This run uses the IHP SG13G2 PDK with a modified .lib file. The gates' delay, capacitance and power values were changed, so the results differ from those of the original IHP SG13G2. The other PDK files (.lef, .gds, wire RC) are unchanged.

`config.mk`:
```
export PLATFORM = ihp-sg13g2
export DESIGN_NAME = debounce_bank
export DESIGN_NICKNAME = d
export VERILOG_FILES = /design/src/rtl/debounce_pkg.sv /design/src/rtl/debounce_ch.sv /design/src/rtl/debounce_bank.sv
export SDC_FILE = /design/constraint.sdc
export NUM_CORES = 1
export LEC_CHECK = 0
export ABC_CLOCK_PERIOD_IN_PS = 4000
export BUFFER_PORTS_ARGS = -buffer_cell sg13g2_buf_1
export CORE_MARGIN = 20
export CORE_UTILIZATION = 45
export CTS_BUF_LIST = sg13g2_buf_4 sg13g2_buf_8
export DETAILED_ROUTE_END_ITERATION = 16
export LIB_FILES = /design/modified/sg13g2_stdcell_typ_1p20V_25C.lib
export MAX_ROUTING_LAYER = Metal4
export PLACE_DENSITY_LB_ADDON = 0.12
export SYNTH_ARGS = -nofsm -noshare
export SYNTH_HDL_FRONTEND = slang
export SYNTH_SLANG_ARGS = --single-unit
```
`constraint.sdc`:
```
create_clock -name clk -period 4 [get_ports clk]
set_clock_uncertainty 0.1 [all_clocks]
set_input_delay 0.6 -clock clk [delete_from_list [all_inputs] [get_ports clk]]
set_output_delay 0.6 -clock clk [all_outputs]
set_load 0.01 [all_outputs]
```
`src/rtl/debounce_pkg.sv`:
```
// Shared definitions for the push-button debounce bank: event codes,
// the event record layout and the default timing constants for 50 MHz.
package debounce_pkg;

  // Event codes presented on evt_type.
  typedef enum logic [1:0] {
    EVT_NONE    = 2'b00,
    EVT_PRESS   = 2'b01,
    EVT_RELEASE = 2'b10,
    EVT_LONG    = 2'b11
  } evt_code_e;

  // Largest supported bank and the channel field that covers it.
  localparam int unsigned MAX_CH     = 16;
  localparam int unsigned CH_FIELD_W = 4;

  // One queued event: originating channel plus its code.
  typedef struct packed {
    logic [CH_FIELD_W-1:0] ch;
    evt_code_e             code;
  } evt_t;

  // 20 us debounce window and 1 s long-press threshold at 50 MHz.
  localparam int unsigned DEF_STABLE_CYCLES = 1000;
  localparam int unsigned DEF_LONG_CYCLES   = 50_000_000;

endpackage

```
`src/rtl/debounce_ch.sv`:
```
// One button channel: 2-FF synchroniser, polarity normalisation,
// debounce counter, long-press hold counter and the three tick pulses.
module debounce_ch
  import debounce_pkg::*;
#(
  parameter int unsigned STABLE_CYCLES = DEF_STABLE_CYCLES,
  parameter int unsigned LONG_CYCLES   = DEF_LONG_CYCLES,
  parameter int unsigned ACTIVE_LOW    = 1
) (
  input  logic clk,
  input  logic reset,
  input  logic sw,
  output logic db_level,
  output logic pos_tick,
  output logic neg_tick,
  output logic long_tick
);

  localparam int unsigned CNT_W    = $clog2(STABLE_CYCLES);
  localparam int unsigned HOLD_THR = LONG_CYCLES - STABLE_CYCLES;
  localparam int unsigned HOLD_W   = (HOLD_THR > 0) ? $clog2(HOLD_THR + 1) : 1;

  localparam logic              IDLE_PIN  = (ACTIVE_LOW != 0);
  localparam logic [CNT_W-1:0]  CNT_LAST  = CNT_W'(STABLE_CYCLES - 1);
  localparam logic [HOLD_W-1:0] HOLD_LAST = HOLD_W'(HOLD_THR);

  logic [1:0]        sync_q;
  logic              s;
  logic [CNT_W-1:0]  cnt;
  logic [HOLD_W-1:0] hold;
  logic [HOLD_W-1:0] hold_nxt;
  logic              flip;
  logic              hold_sat;

  // Synchroniser resets to the idle pin level so reset never looks like a press.
  always_ff @(posedge clk or negedge reset) begin
    if (!reset) begin
      sync_q <= {2{IDLE_PIN}};
    end else begin
      sync_q <= {sync_q[0], sw};
    end
  end

  assign s        = (ACTIVE_LOW != 0) ? ~sync_q[1] : sync_q[1];
  assign flip     = (s != db_level) && (cnt == CNT_LAST);
  assign hold_sat = (hold == HOLD_LAST);
  assign hold_nxt = hold + 1'b1;

  // Debounce: count consecutive disagreeing samples, flip the level on the last one.
  always_ff @(posedge clk or negedge reset) begin
    if (!reset) begin
      cnt      <= '0;
      db_level <= 1'b0;
      pos_tick <= 1'b0;
      neg_tick <= 1'b0;
    end else begin
      pos_tick <= flip & s;
      neg_tick <= flip & ~s;
      if ((s == db_level) || flip) begin
        cnt <= '0;
      end else begin
        cnt <= cnt + 1'b1;
      end
      if (flip) begin
        db_level <= s;
      end
    end
  end

  // Hold counter restarts with each press and saturates so only one long tick fires.
  always_ff @(posedge clk or negedge reset) begin
    if (!reset) begin
      hold      <= '0;
      long_tick <= 1'b0;
    end else begin
      long_tick <= 1'b0;
      if (flip && s) begin
        hold      <= '0;
        long_tick <= (HOLD_THR == 0);
      end else if (db_level && !hold_sat) begin
        hold      <= hold_nxt;
        long_tick <= (hold_nxt == HOLD_LAST);
      end
    end
  end

endmodule

```
`src/rtl/debounce_bank.sv`:
```
// N-channel debounce bank: per-channel debouncers plus a pending-event
// store that serialises press/long/release events onto one ready/valid port.
module debounce_bank
  import debounce_pkg::*;
#(
  parameter int unsigned N_CH          = 5,
  parameter int unsigned STABLE_CYCLES = DEF_STABLE_CYCLES,
  parameter int unsigned LONG_CYCLES   = DEF_LONG_CYCLES,
  parameter int unsigned ACTIVE_LOW    = 1
) (
  input  logic                                    clk,
  input  logic                                    reset,
  input  logic [N_CH-1:0]                         sw,
  input  logic                                    clr_ovf,
  output logic [N_CH-1:0]                         db_level,
  output logic [N_CH-1:0]                         pos_tick,
  output logic [N_CH-1:0]                         neg_tick,
  output logic [N_CH-1:0]                         long_tick,
  output logic                                    evt_valid,
  input  logic                                    evt_ready,
  output logic [$clog2(N_CH > 1 ? N_CH : 2)-1:0]  evt_ch,
  output logic [1:0]                              evt_type,
  output logic                                    evt_overflow
);

  localparam int unsigned CH_W = $clog2(N_CH > 1 ? N_CH : 2);

  logic [N_CH-1:0] pend_press, pend_long, pend_rel;
  logic [N_CH-1:0] take_press, take_long, take_rel;
  logic [N_CH-1:0] clr_press, clr_long, clr_rel;
  logic [N_CH-1:0] nxt_press, nxt_long, nxt_rel;
  logic [N_CH-1:0] ovf_vec;
  logic            load;
  logic            found;
  logic            ovf_hit;
  logic [CH_W-1:0] sel_ch;
  evt_code_e       sel_code;

  for (genvar g = 0; g < N_CH; g++) begin : g_ch
    debounce_ch #(
      .STABLE_CYCLES(STABLE_CYCLES),
      .LONG_CYCLES  (LONG_CYCLES),
      .ACTIVE_LOW   (ACTIVE_LOW)
    ) u_ch (
      .clk      (clk),
      .reset    (reset),
      .sw       (sw[g]),
      .db_level (db_level[g]),
      .pos_tick (pos_tick[g]),
      .neg_tick (neg_tick[g]),
      .long_tick(long_tick[g])
    );
  end

  assign load = !evt_valid || evt_ready;

  // Priority pick over pending bits and this cycle's ticks, so a fresh tick
  // reaches evt_valid one cycle later: lowest channel, then press > long > release.
  always_comb begin
    found      = 1'b0;
    sel_ch     = '0;
    sel_code   = EVT_NONE;
    take_press = '0;
    take_long  = '0;
    take_rel   = '0;
    for (int unsigned i = 0; i < N_CH; i++) begin
      if (!found) begin
        if (pend_press[i] || pos_tick[i]) begin
          found         = 1'b1;
          sel_ch        = CH_W'(i);
          sel_code      = EVT_PRESS;
          take_press[i] = 1'b1;
        end else if (pend_long[i] || long_tick[i]) begin
          found        = 1'b1;
          sel_ch       = CH_W'(i);
          sel_code     = EVT_LONG;
          take_long[i] = 1'b1;
        end else if (pend_rel[i] || neg_tick[i]) begin
          found       = 1'b1;
          sel_ch      = CH_W'(i);
          sel_code    = EVT_RELEASE;
          take_rel[i] = 1'b1;
        end
      end
    end
  end

  assign clr_press = take_press & {N_CH{load}};
  assign clr_long  = take_long  & {N_CH{load}};
  assign clr_rel   = take_rel   & {N_CH{load}};

  // A loaded bit that was already pending lets a same-cycle tick re-set it;
  // a loaded bit fed only by the tick consumes that tick directly.
  assign nxt_press = (pend_press & ~clr_press) | (pos_tick  & ~(clr_press & ~pend_press));
  assign nxt_long  = (pend_long  & ~clr_long)  | (long_tick & ~(clr_long  & ~pend_long));
  assign nxt_rel   = (pend_rel   & ~clr_rel)   | (neg_tick  & ~(clr_rel   & ~pend_rel));

  assign ovf_vec = (pos_tick  & pend_press & ~clr_press)
                 | (long_tick & pend_long  & ~clr_long)
                 | (neg_tick  & pend_rel   & ~clr_rel);
  assign ovf_hit = |ovf_vec;

  // Pending event bits per channel.
  always_ff @(posedge clk or negedge reset) begin
    if (!reset) begin
      pend_press <= '0;
      pend_long  <= '0;
      pend_rel   <= '0;
    end else begin
      pend_press <= nxt_press;
      pend_long  <= nxt_long;
      pend_rel   <= nxt_rel;
    end
  end

  // Output register: reloads whenever empty or accepted, holds under backpressure.
  always_ff @(posedge clk or negedge reset) begin
    if (!reset) begin
      evt_valid <= 1'b0;
      evt_ch    <= '0;
      evt_type  <= EVT_NONE;
    end else if (load) begin
      evt_valid <= found;
      if (found) begin
        evt_ch   <= sel_ch;
        evt_type <= sel_code;
      end
    end
  end

  // Sticky overflow flag; a drop in the same cycle as a clear wins.
  always_ff @(posedge clk or negedge reset) begin
    if (!reset) begin
      evt_overflow <= 1'b0;
    end else if (ovf_hit) begin
      evt_overflow <= 1'b1;
    end else if (clr_ovf) begin
      evt_overflow <= 1'b0;
    end
  end

endmodule

```
`ihp-sg13g2_excerpts/config.mk`:
```
# From ihp-sg13g2/config.mk (excerpt)
# The design's config.mk overrides what is set with ?=.
export DONT_USE_CELLS += \
sg13g2_lgcp_1 \
sg13g2_sighold \
sg13g2_slgcp_1 \
sg13g2_dfrbp_2
export IO_PLACER_V ?= Metal2
export IO_PLACER_H ?= Metal3
export CORE_MARGIN ?= 17.5
export PLACE_DENSITY ?= 0.65
export MIN_ROUTING_LAYER    ?= Metal2
export MAX_ROUTING_LAYER    ?= Metal5
```
`ihp-sg13g2_excerpts/tech.lef`:
```
# From ihp-sg13g2/lef/sg13g2_tech.lef (excerpt)
LAYER Metal1
  TYPE ROUTING ;
  DIRECTION HORIZONTAL ;
  PITCH 0.42 ;
  WIDTH 0.16 ;
END Metal1
LAYER Metal2
  TYPE ROUTING ;
  DIRECTION VERTICAL ;
  PITCH 0.48 ;
  WIDTH 0.20 ;
END Metal2
LAYER Metal3
  TYPE ROUTING ;
  DIRECTION HORIZONTAL ;
  PITCH 0.42 ;
  WIDTH 0.20 ;
END Metal3
LAYER Metal4
  TYPE ROUTING ;
  DIRECTION VERTICAL ;
  PITCH 0.48 ;
  WIDTH 0.20 ;
END Metal4
LAYER Metal5
  TYPE ROUTING ;
  DIRECTION HORIZONTAL ;
  PITCH 0.42 ;
  WIDTH 0.20 ;
END Metal5
# From ihp-sg13g2/lef/sg13g2_stdcell.lef (excerpt)
SITE CoreSite
  CLASS CORE ;
  SIZE 0.48 BY 3.78 ;
END CoreSite
```
`ihp-sg13g2_excerpts/setRC.tcl`:
```
# From ihp-sg13g2/setRC.tcl (excerpt)
# kohm/um and pF/um, for estimates until the routed wires are extracted.
set_layer_rc -layer Metal2 -resistance 2.53519E-03 -capacitance 1.69121E-04
set_layer_rc -layer Metal3 -resistance 1.54329E-03 -capacitance 1.82832E-04
set_layer_rc -layer Metal4 -resistance 6.31424E-04 -capacitance 1.66454E-04
set_layer_rc -layer Metal5 -resistance 6.84051E-04 -capacitance 8.57431E-05
set_wire_rc -signal -resistance 2.07259E-03 -capacitance 1.73072E-04
set_wire_rc -clock -resistance 2.48603E-03 -capacitance 1.44812E-04
```
`ihp-sg13g2_excerpts/modified/cells.lib`:
```
/* Modified .lib (not the original IHP SG13G2 values) */
/* Excerpt of the modified library that the flow read. It holds, for a selection of cell families,
   the type with the most total area after synthesis of run 1. Some cells of the worst setup path
   after layout of run 1 are included. Delay tables are given for some arcs of that path, cut to the
   rows and columns near its slews and loads. Of an arc's conditions, only those that set its delay
   on the path are kept. Further tables are examples, with their first few index points only. Other
   cells, attributes and tables are omitted. */
/* /design/modified/sg13g2_stdcell_typ_1p20V_25C.lib (modified) */
library (sg13g2_stdcell_typ_1p20V_25C) {
  delay_model : table_lookup;
  capacitive_load_unit (1,pf);
  leakage_power_unit : "1pW";
  time_unit : "1ns";
  voltage_unit : "1V";
  nom_voltage : 1.2;
  power_lut_template (POWER_7x7ds1) {
    variable_1 : input_transition_time;
    variable_2 : total_output_net_capacitance;
  }
  lu_table_template (TIMING_DELAY_7x7ds1) {
    variable_1 : input_net_transition;
    variable_2 : total_output_net_capacitance;
  }
  power_lut_template (passive_POWER_7x1ds1) {
    variable_1 : input_transition_time;
  }
  cell (sg13g2_a21o_1) {
    area : 12.7008;
    pin (X) {
      direction : "output";
      function : "((A1*A2)+B1)";
      timing () {
        related_pin : "B1";
        timing_sense : positive_unate;
        timing_type : combinational;
        when : "(A1 * !A2)";
        cell_fall (TIMING_DELAY_7x7ds1) {
          index_1 ("0.0186, 0.0966, 0.174");
          index_2 ("0.001, 0.0234");
          values ( \
            "0.127098, 0.218202", \
            "0.172795, 0.264424", \
            "0.206083, 0.299853" \
          );
        }
      }
    }
    pin (A1) {
      direction : "input";
      capacitance : 0.00296216;
      rise_capacitance : 0.00295388;
      fall_capacitance : 0.00297046;
    }
    pin (A2) {
      direction : "input";
      capacitance : 0.00306;
      rise_capacitance : 0.00310802;
      fall_capacitance : 0.00301198;
    }
    pin (B1) {
      direction : "input";
      capacitance : 0.00286848;
      rise_capacitance : 0.0029386;
      fall_capacitance : 0.00279837;
    }
  }
  cell (sg13g2_a21oi_1) {
    area : 9.072;
    cell_leakage_power : 100.74;
    pin (Y) {
      direction : "output";
      function : "!((A1*A2)+B1)";
    }
    pin (A1) {
      direction : "input";
      capacitance : 0.00328517;
      rise_capacitance : 0.00325465;
      fall_capacitance : 0.00331569;
    }
    pin (A2) {
      direction : "input";
      capacitance : 0.00332394;
      rise_capacitance : 0.00337444;
      fall_capacitance : 0.00327344;
    }
    pin (B1) {
      direction : "input";
      capacitance : 0.00313734;
      rise_capacitance : 0.00321419;
      fall_capacitance : 0.00306049;
    }
  }
  cell (sg13g2_and2_1) {
    area : 9.072;
    cell_leakage_power : 239.441;
    pin (X) {
      direction : "output";
      function : "(A*B)";
      timing () {
        related_pin : "A";
        timing_sense : positive_unate;
        timing_type : combinational;
        cell_rise (TIMING_DELAY_7x7ds1) {
          index_1 ("0.0186, 0.0966, 0.174");
          index_2 ("0.001, 0.0234, 0.039");
          values ( \
            "0.0662975, 0.135082, 0.178785", \
            "0.0984872, 0.168245, 0.211872", \
            "0.119611, 0.190195, 0.234048" \
          );
        }
      }
    }
    pin (A) {
      direction : "input";
      capacitance : 0.00322905;
      rise_capacitance : 0.00323135;
      fall_capacitance : 0.00322674;
    }
    pin (B) {
      direction : "input";
      capacitance : 0.00322087;
      rise_capacitance : 0.00328866;
      fall_capacitance : 0.00315308;
    }
  }
  cell (sg13g2_buf_1) {
    area : 7.2576;
    cell_leakage_power : 167.682;
    pin (X) {
      direction : "output";
      function : "A";
      timing () {
        related_pin : "A";
        timing_sense : positive_unate;
        timing_type : combinational;
        cell_fall (TIMING_DELAY_7x7ds1) {
          index_1 ("0.3294, 0.6408, 1.263");
          index_2 ("0.0234, 0.039, 0.0648");
          values ( \
            "0.18486, 0.218074, 0.272849", \
            "0.225408, 0.258657, 0.313301", \
            "0.278262, 0.312718, 0.367721" \
          );
        }
      }
    }
    pin (A) {
      direction : "input";
      capacitance : 0.00258026;
      rise_capacitance : 0.00261371;
      fall_capacitance : 0.00254682;
    }
  }
  cell (sg13g2_dfrbpq_1) {
    area : 48.9888;
    cell_leakage_power : 479.885;
    pin (Q) {
      direction : "output";
      function : "IQ";
      timing () {
        related_pin : "CLK";
        timing_sense : non_unate;
        timing_type : rising_edge;
        cell_fall (TIMING_DELAY_7x7ds1) {
          index_1 ("0.0186, 0.0966");
          index_2 ("0.001, 0.0234");
          values ( \
            "0.158914, 0.215392", \
            "0.197651, 0.254259" \
          );
        }
      }
    }
    pin (CLK) {
      direction : "input";
      capacitance : 0.0025758;
      rise_capacitance : 0.0027615;
      fall_capacitance : 0.00235916;
      internal_power () {
        rise_power (passive_POWER_7x1ds1) {
          index_1 ("0.0186, 0.0966, 0.174");
          values ( \
            "0.0152446, 0.0147115, 0.0147479" \
          );
        }
      }
    }
    pin (D) {
      direction : "input";
      capacitance : 0.00132025;
      rise_capacitance : 0.00131086;
      fall_capacitance : 0.00132964;
    }
    pin (RESET_B) {
      direction : "input";
      capacitance : 0.00473059;
      rise_capacitance : 0.00473983;
      fall_capacitance : 0.00472289;
    }
    ff (IQ,IQN) {
      clear : "RESET_B'";
      clocked_on : "CLK";
      next_state : "D";
    }
  }
  cell (sg13g2_inv_1) {
    area : 5.4432;
    cell_leakage_power : 61.7431;
    pin (Y) {
      direction : "output";
      function : "!(A)";
      timing () {
        related_pin : "A";
        timing_sense : negative_unate;
        timing_type : combinational;
        cell_rise (TIMING_DELAY_7x7ds1) {
          index_1 ("0.0186, 0.0966");
          index_2 ("0.001, 0.0234, 0.039");
          values ( \
            "0.0183026, 0.0755582, 0.114042", \
            "0.0354517, 0.113367, 0.153384" \
          );
        }
      }
    }
    pin (A) {
      direction : "input";
      capacitance : 0.00306817;
      rise_capacitance : 0.00312354;
      fall_capacitance : 0.00301281;
    }
  }
  cell (sg13g2_mux2_1) {
    area : 18.144;
    cell_leakage_power : 312.851;
    pin (X) {
      direction : "output";
      function : "(!S*A0)+(S*A1)";
      timing () {
        related_pin : "A0";
        timing_sense : positive_unate;
        timing_type : combinational;
        cell_rise (TIMING_DELAY_7x7ds1) {
          index_1 ("0.0186, 0.0966");
          index_2 ("0.001, 0.0234");
          values ( \
            "0.0878716, 0.166418", \
            "0.127371, 0.206288" \
          );
        }
      }
    }
    pin (A0) {
      direction : "input";
      capacitance : 0.00241908;
      rise_capacitance : 0.00245602;
      fall_capacitance : 0.00238213;
    }
    pin (A1) {
      direction : "input";
      capacitance : 0.00250961;
      rise_capacitance : 0.0025464;
      fall_capacitance : 0.00247282;
    }
    pin (S) {
      direction : "input";
      capacitance : 0.00439377;
      rise_capacitance : 0.00443403;
      fall_capacitance : 0.00435351;
    }
  }
  cell (sg13g2_nand2_1) {
    area : 7.2576;
    cell_leakage_power : 100.745;
    pin (Y) {
      direction : "output";
      function : "!(A*B)";
      internal_power () {
        related_pin : "B";
        rise_power (POWER_7x7ds1) {
          index_1 ("0.0186, 0.0966");
          index_2 ("0.001, 0.0234");
          values ( \
            "0.00255114, 0.0027441", \
            "0.00235163, 0.00256606" \
          );
        }
      }
    }
    pin (A) {
      direction : "input";
      capacitance : 0.00294365;
      rise_capacitance : 0.00298619;
      fall_capacitance : 0.0029011;
    }
    pin (B) {
      direction : "input";
      capacitance : 0.00303768;
      rise_capacitance : 0.00315795;
      fall_capacitance : 0.0029174;
    }
  }
  cell (sg13g2_nand3_1) {
    area : 9.072;
    pin (Y) {
      direction : "output";
      function : "!(A*B*C)";
      timing () {
        related_pin : "C";
        timing_sense : negative_unate;
        timing_type : combinational;
        cell_fall (TIMING_DELAY_7x7ds1) {
          index_1 ("0.0186, 0.0966");
          index_2 ("0.001, 0.0234");
          values ( \
            "0.0594371, 0.200214", \
            "0.0862086, 0.232714" \
          );
        }
      }
    }
    pin (A) {
      direction : "input";
      capacitance : 0.00293737;
      rise_capacitance : 0.00297405;
      fall_capacitance : 0.00290068;
    }
    pin (B) {
      direction : "input";
      capacitance : 0.00306968;
      rise_capacitance : 0.00317721;
      fall_capacitance : 0.00296215;
    }
    pin (C) {
      direction : "input";
      capacitance : 0.00303875;
      rise_capacitance : 0.00316226;
      fall_capacitance : 0.00291525;
    }
  }
  cell (sg13g2_nor2_1) {
    area : 7.2576;
    cell_leakage_power : 141.799;
    pin (Y) {
      direction : "output";
      function : "!(A+B)";
      internal_power () {
        related_pin : "B";
        rise_power (POWER_7x7ds1) {
          index_1 ("0.0186, 0.0966, 0.174");
          index_2 ("0.001, 0.0234, 0.039");
          values ( \
            "0.00364995, 0.00433264, 0.00433673", \
            "0.00351364, 0.00391876, 0.00397679", \
            "0.00376543, 0.00388261, 0.00391372" \
          );
        }
      }
    }
    pin (A) {
      direction : "input";
      capacitance : 0.0035576;
      rise_capacitance : 0.00352425;
      fall_capacitance : 0.00359094;
    }
    pin (B) {
      direction : "input";
      capacitance : 0.0034153;
      rise_capacitance : 0.00350154;
      fall_capacitance : 0.00332905;
    }
  }
  cell (sg13g2_nor4_1) {
    area : 10.8864;
    pin (Y) {
      direction : "output";
      function : "!(A+B+C+D)";
      timing () {
        related_pin : "B";
        timing_sense : negative_unate;
        timing_type : combinational;
        cell_rise (TIMING_DELAY_7x7ds1) {
          index_1 ("0.0966, 0.174");
          index_2 ("0.039, 0.0648");
          values ( \
            "0.67614, 1.02492", \
            "0.700738, 1.04991" \
          );
        }
      }
    }
    pin (A) {
      direction : "input";
      capacitance : 0.0034945;
      rise_capacitance : 0.00345431;
      fall_capacitance : 0.00353468;
    }
    pin (B) {
      direction : "input";
      capacitance : 0.00351351;
      rise_capacitance : 0.00350283;
      fall_capacitance : 0.00352418;
    }
    pin (C) {
      direction : "input";
      capacitance : 0.00347763;
      rise_capacitance : 0.00349382;
      fall_capacitance : 0.00346142;
    }
    pin (D) {
      direction : "input";
      capacitance : 0.00331413;
      rise_capacitance : 0.00342162;
      fall_capacitance : 0.00320665;
    }
  }
  cell (sg13g2_o21ai_1) {
    area : 9.072;
    cell_leakage_power : 201.358;
    pin (Y) {
      direction : "output";
      function : "!((A1+A2)*B1)";
      timing () {
        related_pin : "A1";
        timing_sense : negative_unate;
        timing_type : combinational;
        cell_rise (TIMING_DELAY_7x7ds1) {
          index_1 ("0.0186, 0.0966, 0.174");
          index_2 ("0.001, 0.0234");
          values ( \
            "0.106278, 0.355567", \
            "0.151604, 0.407091", \
            "0.181076, 0.451186" \
          );
        }
      }
    }
    pin (A1) {
      direction : "input";
      capacitance : 0.00306811;
      rise_capacitance : 0.0031524;
      fall_capacitance : 0.00298382;
    }
    pin (A2) {
      direction : "input";
      capacitance : 0.00303995;
      rise_capacitance : 0.00321006;
      fall_capacitance : 0.00286983;
    }
    pin (B1) {
      direction : "input";
      capacitance : 0.00292076;
      rise_capacitance : 0.00300265;
      fall_capacitance : 0.00283887;
    }
  }
  cell (sg13g2_or2_1) {
    area : 9.072;
    cell_leakage_power : 102.257;
    pin (X) {
      direction : "output";
      function : "(A+B)";
      timing () {
        related_pin : "A";
        timing_sense : positive_unate;
        timing_type : combinational;
        cell_rise (TIMING_DELAY_7x7ds1) {
          index_1 ("0.0186, 0.0966, 0.174");
          index_2 ("0.001, 0.0234, 0.039");
          values ( \
            "0.0851137, 0.184735, 0.250319", \
            "0.141231, 0.241642, 0.307306", \
            "0.17742, 0.279145, 0.344747" \
          );
        }
      }
    }
    pin (A) {
      direction : "input";
      capacitance : 0.00266625;
      rise_capacitance : 0.00265604;
      fall_capacitance : 0.00267645;
    }
    pin (B) {
      direction : "input";
      capacitance : 0.00248089;
      rise_capacitance : 0.00253688;
      fall_capacitance : 0.00242489;
    }
  }
  cell (sg13g2_xor2_1) {
    area : 14.5152;
    cell_leakage_power : 218.084;
    pin (X) {
      direction : "output";
      function : "(A^B)";
      timing () {
        related_pin : "A";
        timing_sense : non_unate;
        timing_type : combinational;
        cell_rise (TIMING_DELAY_7x7ds1) {
          index_1 ("0.0186, 0.0966");
          index_2 ("0.001, 0.0234, 0.039");
          values ( \
            "0.0634243, 0.20592, 0.303516", \
            "0.0943268, 0.241668, 0.339581" \
          );
        }
      }
    }
    pin (A) {
      direction : "input";
      capacitance : 0.00735395;
      rise_capacitance : 0.00744147;
      fall_capacitance : 0.00726641;
    }
    pin (B) {
      direction : "input";
      capacitance : 0.00657358;
      rise_capacitance : 0.00667747;
      fall_capacitance : 0.0064697;
    }
  }
}
```
(results with the modified .lib)
# [Word-level counts from Yosys, hierarchy flattened]
# Cells that the tools add are included.
[op_classes] add_sub_neg=10 n_mux=118 div=0 n_bitwise=47 reduce_logical=50 order_cmp=0 n_eq_ne=25 n_shift=0 n_mul=0
[op_table] operator="$eq 26x26->1 const B" count=10
[op_table] operator="$mux 26" count=10
[op_table] operator="$add 26x1->26 const B" count=5
[op_table] operator="$and 5x5->5" count=18
[op_table] operator="$mux 1" count=72
[op_table] operator="$add 10x1->10 const B" count=5
[op_table] operator="$eq 10x10->1 const B" count=5
[op_table] operator="$mux 10" count=5
[op_table] operator="$not 5->5" count=9
[op_table] operator="$mux 2" count=19
[op_table] operator="$mux 3" count=12
[op_table] operator="$or 5x5->5" count=5
[op_table] operator="$logic_or 1x1->1" count=21
[op_table] operator="$logic_and 1x1->1" count=15
[op_table] operator="$reduce_bool 2->1" count=6
[op_table] operator="$and 1x1->1" count=10
[op_table] operator="$logic_not 1->1" count=6
[op_table] operator="$eq 1x1->1" count=5
[op_table] operator="$ne 1x1->1" count=5
[op_table] operator="$not 1->1" count=5
[op_table] operator="$reduce_or 5->1" count=1
[op_table] operator="$reduce_and 2->1" count=1
[totals] inputBits=9 ff_bits=232 wordCells=292 latchBits=0 mem_bits_rw=0 rom_bits=0 memories=0

# [Logic depth before layout (Yosys ltp)]
# Gate-level depths: netlist of run 1.
[logic_depth] ltp_word=20 mapped_depth=10

# [Modules after synthesis]
# From an unflattened synthesis of run 1, not the netlist that was laid out.
[unflattened] cells_unflattened=1413 area_unflattened_um2=23523.4
[by_module_without_submodules] mod="debounce_ch at g_ch[1].u_ch ..." cells_each=234 area_each_um2=4107.8 n_inst=3
[by_module_without_submodules] mod="debounce_ch at g_ch[0].u_ch" cells_each=299 area_each_um2=4712.0 n_inst=1
[by_module_without_submodules] mod="debounce_ch at g_ch[4].u_ch" cells_each=244 area_each_um2=4027.9 n_inst=1
[by_module_without_submodules] mod="debounce_bank" cells_each=168 area_each_um2=2460.3 n_inst=1

# [Worst setup path after synthesis of run 1]
# OpenSTA, ideal clock, no wires.
[synth_timing] path_kind="input to register" from="in evt_ready" to="reg evt_overflow" t_required_ns=3.760 path_buffers=1 arrival_ns=1.500 cell_stages=7 slack_ns=2.261 path_cell_list="nor2b_1 nor3_2 nand3_1 buf_1 nand2b_1 a221oi_1 nand4_1"
[synth_via] elab_chain_len=8 word_cells_on_any_way=15 classes_between="mux (1); bitwise (11); reduce/logical (3)"
[synth_lines] element="start, declared" line_no="debounce_bank.sv:20" rtl="input logic evt_ready,"
[synth_lines] element="$logic_or 1x1->1 (*)" line_no="debounce_bank.sv:55" rtl="assign load = !evt_valid || evt_ready;"
[synth_lines] element="$and 5x5->5, on equally long branches" line_no="debounce_bank.sv:88, debounce_bank.sv:89"
[synth_lines] element="$not 5->5, on equally long branches" line_no="debounce_bank.sv:98, debounce_bank.sv:99"
[synth_lines] element="$and 5x5->5, on equally long branches" line_no="debounce_bank.sv:98, debounce_bank.sv:99"
[synth_lines] element="$or 5x5->5" line_no="debounce_bank.sv:99" rtl="| (long_tick & pend_long & ~clr_long)"
[synth_lines] element="$or 5x5->5 (*)" line_no="debounce_bank.sv:100" rtl="| (neg_tick & pend_rel & ~clr_rel);"
[synth_lines] element="$reduce_or 5->1 (*)" line_no="debounce_bank.sv:101" rtl="assign ovf_hit = |ovf_vec;"
[synth_lines] element="$mux 1 or $reduce_bool 2->1 (tied branches)"
[synth_lines] element="end signal, assigned" line_no="debounce_bank.sv:134" rtl="evt_overflow <= 1'b0;"
[synth_lines] element="end signal, assigned" line_no="debounce_bank.sv:136" rtl="evt_overflow <= 1'b1;"
[synth_lines] element="end signal, assigned" line_no="debounce_bank.sv:138" rtl="evt_overflow <= 1'b0;"
[synth_lines] element="end, declared" line_no="debounce_bank.sv:23" rtl="output logic evt_overflow"
# Mark *: on every way between the ends. The rest lies on a longest branch, timed or not.
# A chain may end at the register's enable or synchronous reset.

# [Worst setup path in the final report of run 1]
[layout_timing] from="reg g_ch[0].u_ch.cnt[3]" to="reg g_ch[0].u_ch.hold[10]"
[layout_via] elab_chain_len=4 word_cells_on_any_way=5 classes_between="eq/ne (1); mux (1); reduce/logical (3)"
[layout_lines] element="start, declared" line_no="debounce_ch.sv:29" rtl="logic [CNT_W-1:0] cnt;"
[layout_lines] element="start signal, assigned" line_no="debounce_ch.sv:62" rtl="cnt <= cnt + 1'b1;"
[layout_lines] element="$eq 10x10->1 (*)" line_no="debounce_ch.sv:45" rtl="assign flip = (s != db_level) && (cnt == CNT_LAST);"
[layout_lines] element="$logic_and 1x1->1 (*)" line_no="debounce_ch.sv:45"
[layout_lines] element="$logic_and 1x1->1 (*)" line_no="debounce_ch.sv:77" rtl="if (flip && s) begin"
[layout_lines] element="$mux 26 or $reduce_bool 2->1 (tied branches)"
[layout_lines] element="end signal, assigned" line_no="debounce_ch.sv:81" rtl="hold <= hold_nxt;"
[layout_lines] element="end, declared" line_no="debounce_ch.sv:30" rtl="logic [HOLD_W-1:0] hold;"
# Marks and branches as above.

# [Use of the excerpt's cells after synthesis of run 1]
[synth_cells_by_type] cell="dfrbpq_1" count=232 total_area_um2=11365.4
[synth_cells_by_type] cell="nor2_1" count=158 total_area_um2=1146.7
[synth_cells_by_type] cell="nand2_1" count=120 total_area_um2=870.9
[synth_cells_by_type] cell="o21ai_1" count=92 total_area_um2=834.6
[synth_cells_by_type] cell="xor2_1" count=56 total_area_um2=812.9
[synth_cells_by_type] cell="nand3_1" count=80 total_area_um2=725.8
[synth_cells_by_type] cell="buf_1" count=80 total_area_um2=580.6
[synth_cells_by_type] cell="a21oi_1" count=59 total_area_um2=535.2
[synth_cells_by_type] cell="a21o_1" count=41 total_area_um2=520.7
[synth_cells_by_type] cell="nor4_1" count=47 total_area_um2=511.7
[synth_cells_by_type] cell="and2_1" count=38 total_area_um2=344.7
[synth_cells_by_type] cell="inv_1" count=55 total_area_um2=299.4
[synth_cells_by_type] cell="mux2_1" count=12 total_area_um2=217.7
[synth_cells_by_type] cell="or2_1" count=19 total_area_um2=172.4
[synth_cells_by_type] cell="other types (20)" count=313 total_area_um2=3652.2
[synth_cells_by_type] cell="total" count=1402 total_area_um2=22590.9

# [Worst setup path after layout of run 1, arc by arc]
# Loads are pin plus wire capacitance. Wire resistance can move a delay away from a plain table lookup.
[layout_path_start] path_kind="register to register" launch_clock_arrival_ns=0.2631
[layout_arcs] cell="dfrbpq_1" arc="CLK to Q" edges="rise to fall" wire_delay_in_ns=0.0000 input_transition_ns=0.0297 fanout=4 load_cap_pF=0.0186 arc_delay_ns=0.2087
[layout_arcs] cell="nor2_1" arc="A to Y" edges="fall to rise" wire_delay_in_ns=0.0002 input_transition_ns=0.0668 fanout=1 load_cap_pF=0.0038 arc_delay_ns=0.0848
[layout_arcs] cell="nand3_1" arc="C to Y" edges="rise to fall" wire_delay_in_ns=0.0000 input_transition_ns=0.0643 fanout=3 load_cap_pF=0.0141 arc_delay_ns=0.1591
[layout_arcs] cell="nor4_1" arc="B to Y" edges="fall to rise" wire_delay_in_ns=0.0002 input_transition_ns=0.1432 fanout=7 load_cap_pF=0.0391 arc_delay_ns=0.6915
[layout_arcs] cell="a21oi_1" arc="B1 to Y" edges="rise to fall" wire_delay_in_ns=0.0007 input_transition_ns=0.7891 fanout=5 load_cap_pF=0.0232 arc_delay_ns=0.4303
[layout_arcs] cell="buf_1" arc="A to X" edges="fall to fall" wire_delay_in_ns=0.0002 input_transition_ns=0.3339 fanout=7 load_cap_pF=0.0351 arc_delay_ns=0.2100
[layout_arcs] cell="a21o_1" arc="B1 to X" edges="fall to fall" wire_delay_in_ns=0.0004 input_transition_ns=0.1108 fanout=1 load_cap_pF=0.0045 arc_delay_ns=0.1932
[layout_arcs] cell="a21o_1" arc="A2 to X" edges="fall to fall" wire_delay_in_ns=0.0000 input_transition_ns=0.0456 fanout=1 load_cap_pF=0.0027 arc_delay_ns=0.1639
[layout_capture] arrival_ns=2.4064 t_required_ns=4.0488 slack_ns=1.6424

(results with the modified .lib)
==> impl_metrics.json, run 1 <==
{
  "hold-path-endpoint": "g_ch[4].u_ch.sync_q[1]$_DFF_PN1_",
  "hold_class": "reg -> reg",
  "setup_viol": 0,
  "synth_comb_area_leader": "simple AND/OR/NAND/NOR gates",
  "cts.repair.resized": 0,
  "fmax_ghz": 0.424,
  "routed.top_layer": "Metal4",
  "syn-num-nets": 1411,
  "io_pins": 36,
  "pwr-share-seq": 0.755,
  "p_leak_nw": 2320,
  "p_clk_frac": 0.231,
  "cts.sinks": 232,
  "final_nets": 1462,
  "post_dp_cell_area_um2": 22600,
  "criticalPathCategory": "reg -> reg",
  "drc": 0,
  "reg2reg_depth": 7,
  "drt_wl_total_um": 36900,
  "cts_setup_buffers": 0,
  "cts_inserted_buffers": 38,
  "synth-compound-area-share": 0.0924,
  "grt_max_degree": 9,
  "p_per_area_nw_per_um2": 247,
  "crit_chain": "nor2_1 > nand3_1 > nor4_1 > a21oi_1 > buf_1 > a21o_1 > a21o_1",
  "fill_cells": 2864,
  "io_buffer_count": 35,
  "drtIter0Drc": 372,
  "wl_per_cell_um": 25.4,
  "fin_cells": 1454,
  "maxSlewViolCount": 0,
  "die_area_um2": 69700,
  "ys_ff_latch": 232,
  "grt_usage": 0.0976,
  "worstPathBufferInverterCount": 1,
  "antenna_found_initial": 0,
  "nWellTaps": 0,
  "slew_headroom": 0.676,
  "die_w_um": 264,
  "start_util": 0.461,
  "cp_common_cell": "a21o_1",
  "rows": 58,
  "synth_xor_xnor_area_share": 0.0668,
  "stdcell_area_um2": 23600,
  "holdPathStages": 0,
  "switching_share": 0.111,
  "rr_startpoint": "g_ch[0].u_ch.cnt[3]$_DFF_PN0_",
  "timing.reg2reg.setup_slack_ns": 1.64,
  "cp_slowest_cell": "nor4_1",
  "peakVddDrop_v": 0.00301,
  "yosys.area_share.simple": 0.279,
  "netlist_area_um2": 22600,
  "synthDistinctLibCells": 34,
  "syn_inst": 1402,
  "rsz0062_at_grt": "false",
  "hp-start": "g_ch[4].u_ch.sync_q[0]$_DFF_PN1_",
  "grt_pass1_wl_um": 60700,
  "core_area_um2": 49000,
  "metal3_length_um": 17000,
  "setup_tns_ns": 0,
  "layout-area-overhead-vs-synth_pct": 4.38,
  "drt_first_pass_iters": 4,
  "ys.flop_type": "dfrbpq_1",
  "critPathLaunchType": "flop",
  "worst_pin_slew_ns": 0.812,
  "clk_latency_ns": 0.27,
  "ys.warnings.count": 1,
  "dp.cells": 1413,
  "max_stage_delay_ns": 0.69,
  "end_kind": "flop",
  "power_mw": 5.81,
  "die_y_um": 264,
  "period_share": 0.589,
  "grt_pass1_vias": 9912,
  "htree_num_levels": 3,
  "yosysSeqAreaShare": 0.503,
  "power.switching_mw": 0.646,
  "syn_area_per_cell_um2": 16.1,
  "worstReg2RegEnd": "g_ch[0].u_ch.hold[10]$_DFFE_PN0P_",
  "fin_crit_ns": 2.36,
  "cts_tree": "built",
  "diodes": 0,
  "utilization": 0.481,
  "crit_family": "simple AND/OR/NAND/NOR gates",
  "drv_fanout": 0,
  "route.vias.total": 9577,
  "dp_hpwl_um": 27500,
  "drv_cap": 0,
  "ant_nets": 0,
  "combPwrFrac": 0.014,
  "clockRootBuffer": "buf_8",
  "wl_metal2_um": 19300,
  "synth_mux_area_frac": 0.00964,
  "required_ns": 4.05,
  "cp_max_fo": 7,
  "cts_buffer_depth": 3,
  "worstPathArrival_ns": 2.41,
  "clk_pin_slew_ns": 0.03,
  "cts_hold_buf": 0,
  "status": "finished, final reports clean",
  "drive_gt1_frac": 0.0413,
  "route.metal4.wl_um": 577,
  "gp_congestion": 0.578,
  "hold_viol": 0,
  "viasPerCell": 6.59,
  "intPower_mw": 5.17,
  "overflow": 0
}
power by group through the flow:
stage | combinational, mW | sequential [mW] | clock, mW
final | 0.0796 | 4.39 | 1.34
after CTS | 0.0835 | 4.39 | 1.37
after global routing | 0.0906 | 4.39 | 1.47
after detailed placement | 0.0831 | 4.43 | 0
after floorplan | 0.0276 | 4.43 | 0
after global placement | 0.0820 | 4.43 | 0
cell families (layout without fill, tap and decap cells):
logic type	count (synthesis)	count (layout)
muxes	12	12
xor gates and xnor gates	104	104
AOI/OAI and AO/OA	207	207
and+or+nand+nor	688	688
buffers and inverters	159	211
DFF	232	232
registers in the layout (all words and copies together), names as in the netlist:
signal and flops:
pend_press 5, evt_overflow 1, g_ch.u_ch.cnt 50, g_ch.u_ch.db_level 5
pend_long 5, pend_rel 5, g_ch.u_ch.hold 130, g_ch.u_ch.pos_tick 5
evt_valid 1, g_ch.u_ch.sync_q 10, g_ch.u_ch.neg_tick 5, g_ch.u_ch.long_tick 5
evt_ch 3, evt_type 2
cells in the final DEF, fill, tap and decap left out, types with 5 or more instances in the layout:
cell type,n
nand2b_1,35
xnor2_1,48
dfrbpq_1,232
and2_1,38
a21oi_2,5
or3_1,9
nand4_1,58
and3_1,18
xor2_1,56
mux2_1,12
nand3b_1,7
and4_1,17
inv_1,55
a22oi_1,6
or2_1,19
nand2_1,120
a21oi_1,59
buf_1,115
nand3_1,80
nor4_2,7
buf_8,41
or4_1,5
a21o_1,41
o21ai_1,92
nor4_1,47
nor2b_1,17
nor3_1,46
nor2_1,158
metrics by stage:
| stage | hold slack (ns) | setup slack, ns |
|---|---|---|
| final | 0.0983 | 1.64 |
| after CTS | 0.0999 | 1.59 |
| after floorplan | 0.0889 | 2.26 |
| after global placement | 0.0895 | 1.65 |
| after detailed placement | 0.0912 | 1.61 |
| after global routing | 0.104 | 1.38 |
synthesized netlist by cell type, drive strengths merged (12+ instances only):
master	count	share of area
nand2b	35	0.014
dfrbpq	232	0.50
and4	17	0.011
buf	104	0.036
nand4	58	0.028
xor2	56	0.036
a21oi	64	0.027
a21o	41	0.023
mux2	12	0.0096
or2	19	0.0076
nor3	50	0.021
xnor2	48	0.031
nor2	159	0.051
and3	18	0.010
nand3	80	0.032
nand2	121	0.039
inv	55	0.013
nor2b	17	0.0068
and2	38	0.015
o21ai	92	0.037
nor4	54	0.029
worst max path at each step:
| stage | startpoint | endpoint | slack, ns | depth (start not counted) |
|---|---|---|---|---|
| 2_1_floorplan | evt_ready | evt_overflow$_DFFE_PN0P_ | 2.26 | 7 |
| 3_3_place_gp | g_ch[0].u_ch.cnt[3]$_DFF_PN0_ | g_ch[0].u_ch.hold[10]$_DFFE_PN0P_ | 1.65 | 7 |
| 3_5_place_dp | g_ch[0].u_ch.cnt[3]$_DFF_PN0_ | g_ch[0].u_ch.hold[10]$_DFFE_PN0P_ | 1.61 | 7 |
| 4_1_cts | g_ch[0].u_ch.cnt[3]$_DFF_PN0_ | g_ch[0].u_ch.hold[10]$_DFFE_PN0P_ | 1.59 | 7 |
| 5_1_grt | g_ch[0].u_ch.cnt[3]$_DFF_PN0_ | g_ch[0].u_ch.hold[10]$_DFFE_PN0P_ | 1.38 | 7 |
| 6_report | g_ch[0].u_ch.cnt[3]$_DFF_PN0_ | g_ch[0].u_ch.hold[10]$_DFFE_PN0P_ | 1.64 | 7 |
layer usage:
metal,GRT usage,vias up
Metal3,0.117,117
Metal1,-,5089
Metal2,0.171,4371
Metal4,0,0
Metal5,-,-
final cells by class:
class	count	area (um^2)	area share
Sequential cell	232	11400	0.482
Timing Repair Buffer	115	835	0.0354
Clock buffer	41	967	0.0410
Multi-Input combinational cell	1011	10100	0.429
Inverter	55	299	0.0127
worst reg2reg max path, stage delays in order, from the launching register on:
cell	delay [ns]
dfrbpq_1	0.21
nor2_1	0.08
nand3_1	0.16
nor4_1	0.69
a21oi_1	0.43
buf_1	0.21
a21o_1	0.19
a21o_1	0.16
(Power assumes the default switching activity.)
==> inputs of run 2 (changes only) <==
--- a/config.mk
+++ b/config.mk
@@ -5,7 +5,7 @@
 export SDC_FILE = /design/constraint.sdc
 export NUM_CORES = 1
 export LEC_CHECK = 0
-export ABC_CLOCK_PERIOD_IN_PS = 4000
+export ABC_CLOCK_PERIOD_IN_PS = 2120
 export BUFFER_PORTS_ARGS = -buffer_cell sg13g2_buf_1
 export CORE_MARGIN = 20
 export CORE_UTILIZATION = 45
==> constraint.sdc (replaced) <==
create_clock -name clk -period 2.12 [get_ports clk]
set_clock_uncertainty 0.1 [all_clocks]
set_input_delay 0.318 -clock clk [delete_from_list [all_inputs] [get_ports clk]]
set_output_delay 0.318 -clock clk [all_outputs]
set_load 0.01 [all_outputs]
(results with the modified .lib)
==> run 2 against run 1 <==
  * Flip-flop and latch count did not move
  * Critical path depth unchanged
  * Largest cell class unchanged
  * Sequential power rose by 89%
==> impl_metrics.json, run 2 (synthesis gave the netlist of run 1 again) <==
{
  "required_ns": 2.17,
  "hold_class": "in -> reg",
  "period_share": 0.943,
  "hold-path-endpoint": "g_ch[4].u_ch.sync_q[0]$_DFF_PN1_",
  "drv_cap": 0,
  "clk_pin_slew_ns": 0.03,
  "rsz0062_at_grt": "false",
  "worstPathArrival_ns": 2.04,
  "place_ws_ns": 0.0825,
  "largest_register": "g_ch.u_ch.hold",
  "reg_top3": "g_ch.u_ch.hold x130, g_ch.u_ch.cnt x50, g_ch.u_ch.sync_q x10",
  "grt_pass1_vias": 10200,
  "rows": 58,
  "cts.sinks": 232,
  "cp_slowest_cell": "or4_1",
  "htree_num_levels": 3,
  "cts_inserted_buffers": 38,
  "cts_hold_buf": 0,
  "power_mw": 11.0,
  "reg2reg_depth": 7,
  "worstReg2RegEnd": "g_ch[2].u_ch.hold[9]$_DFFE_PN0P_",
  "routed.top_layer": "Metal4",
  "worst_pin_slew_ns": 0.403,
  "crit_chain": "nor4_1 > nand4_1 > or4_1 > nand2_2 > buf_4 > o21ai_1 > a21o_1",
  "timing.reg2reg.setup_slack_ns": 0.12,
  "end_kind": "flop",
  "grt_pass1_wl_um": 61400,
  "die_y_um": 264,
  "die_area_um2": 69700,
  "viasPerCell": 6.50,
  "holdPathStages": 2,
  "post_dp_cell_area_um2": 23100,
  "fill_cells": 2883,
  "core_area_um2": 49000,
  "cts_tree": "built",
  "wl_metal2_um": 20000,
  "drtIter0Drc": 396,
  "critPathLaunchType": "flop",
  "gp_congestion": 0.578,
  "diodes": 0,
  "drt_first_pass_iters": 4,
  "largest_register_ffs": 130,
  "clockRootBuffer": "buf_8",
  "p_leak_nw": 2270,
  "die_w_um": 264,
  "overflow": 0,
  "slew_headroom": 0.839,
  "rr_startpoint": "g_ch[2].u_ch.hold[5]$_DFFE_PN0P_",
  "wl_per_cell_um": 24.8,
  "drive_gt1_frac": 0.0476,
  "utilization": 0.491,
  "start_util": 0.461,
  "p_per_area_nw_per_um2": 456,
  "hold_viol": 0,
  "ant_nets": 0,
  "final_cell_mix": "dfrbpq_1, buf_1, nor2_1",
  "dp.cells": 1468,
  "antenna_found_initial": 0,
  "cp_max_fo": 8,
  "hp-start": "sw[4]",
  "criticalPathCategory": "reg -> reg",
  "max_stage_delay_ns": 0.46,
  "fin_crit_ns": 2.00,
  "peakVddDrop_v": 0.0203,
  "metal3_length_um": 17000,
  "status": "finished, final reports clean",
  "fmax_ghz": 0.500,
  "seqCellArea_um2": 11400,
  "maxSlewViolCount": 0,
  "drc": 0,
  "io_pins": 36,
  "final_nets": 1522,
  "setup_tns_ns": 0,
  "postLayoutSetupSlackWorst_ns": 0.121,
  "whs_ns": 0.0494,
  "final_common_cell": "dfrbpq_1",
  "dp_hpwl_um": 28300,
  "route.metal4.wl_um": 539,
  "clk_latency_ns": 0.27,
  "nWellTaps": 0,
  "drv_fanout": 0,
  "drt_wl_total_um": 37600,
  "grt_max_degree": 9,
  "multiInputGateArea_um2": 10100,
  "setup_viol": 0,
  "route.vias.total": 9835,
  "fin_cells": 1514,
  "io_buffer_count": 35,
  "stdcell_area_um2": 24100,
  "layout-area-overhead-vs-synth_pct": 6.55,
  "cts_buffer_depth": 3,
  "grt_usage": 0.0989
}
==> run 2: per-layer routing <==
layer / vias to the layer above / track usage
Metal1: 5218 / -
Metal5: - / -
Metal4: 0 / 0
Metal2: 4517 / 0.175
Metal3: 100 / 0.117
==> run 2: how the worst max path moves through the flow <==
stage                                startpoint  slack, ns  depth (start not counted)                                 to
2_1_floorplan  g_ch[2].u_ch.hold[5]$_DFFE_PN0P_       0.42                          7  g_ch[2].u_ch.hold[17]$_DFFE_PN0P_
3_3_place_gp   g_ch[2].u_ch.hold[5]$_DFFE_PN0P_       0.17                          6  g_ch[2].u_ch.hold[17]$_DFFE_PN0P_
3_5_place_dp   g_ch[2].u_ch.hold[5]$_DFFE_PN0P_       0.08                          7  g_ch[2].u_ch.hold[12]$_DFFE_PN0P_
4_1_cts        g_ch[2].u_ch.hold[5]$_DFFE_PN0P_       0.05                          7  g_ch[2].u_ch.hold[12]$_DFFE_PN0P_
5_1_grt        g_ch[2].u_ch.hold[0]$_DFFE_PN0P_      0.006                          8  g_ch[2].u_ch.hold[11]$_DFFE_PN0P_
6_report       g_ch[2].u_ch.hold[5]$_DFFE_PN0P_       0.12                          7   g_ch[2].u_ch.hold[9]$_DFFE_PN0P_
==> run 2: cell type report <==
cell class	instances	area share
inverter	55	0.0124
clock buffer	41	0.0402
sequential	232	0.472
timing repair buffer	175	0.0546
multi-input combinational	1011	0.421
==> run 2: what timing repair did <==
action,CTS,global route
setup endpoints to repair,0,17
gates resized for setup,0,1
setup buffers,0,5
hold endpoints to repair,0,0
==> run 2: power breakdown <==
group | switching, mW | internal (mW)
registers | 0.0294 | 8.25
logic | 0.102 | 0.0587
clock network | 1.08 | 1.44
total | 1.21 | 9.75
==> run 2: worst max-delay path: cells and delay by family, from the launching register on <==
family                 cells  cell delay, ns
DFF                        1            0.21
buffers and inverters      1            0.15
and+or+nand+nor            4            1.11
AOI/OAI and AO/OA          2            0.29
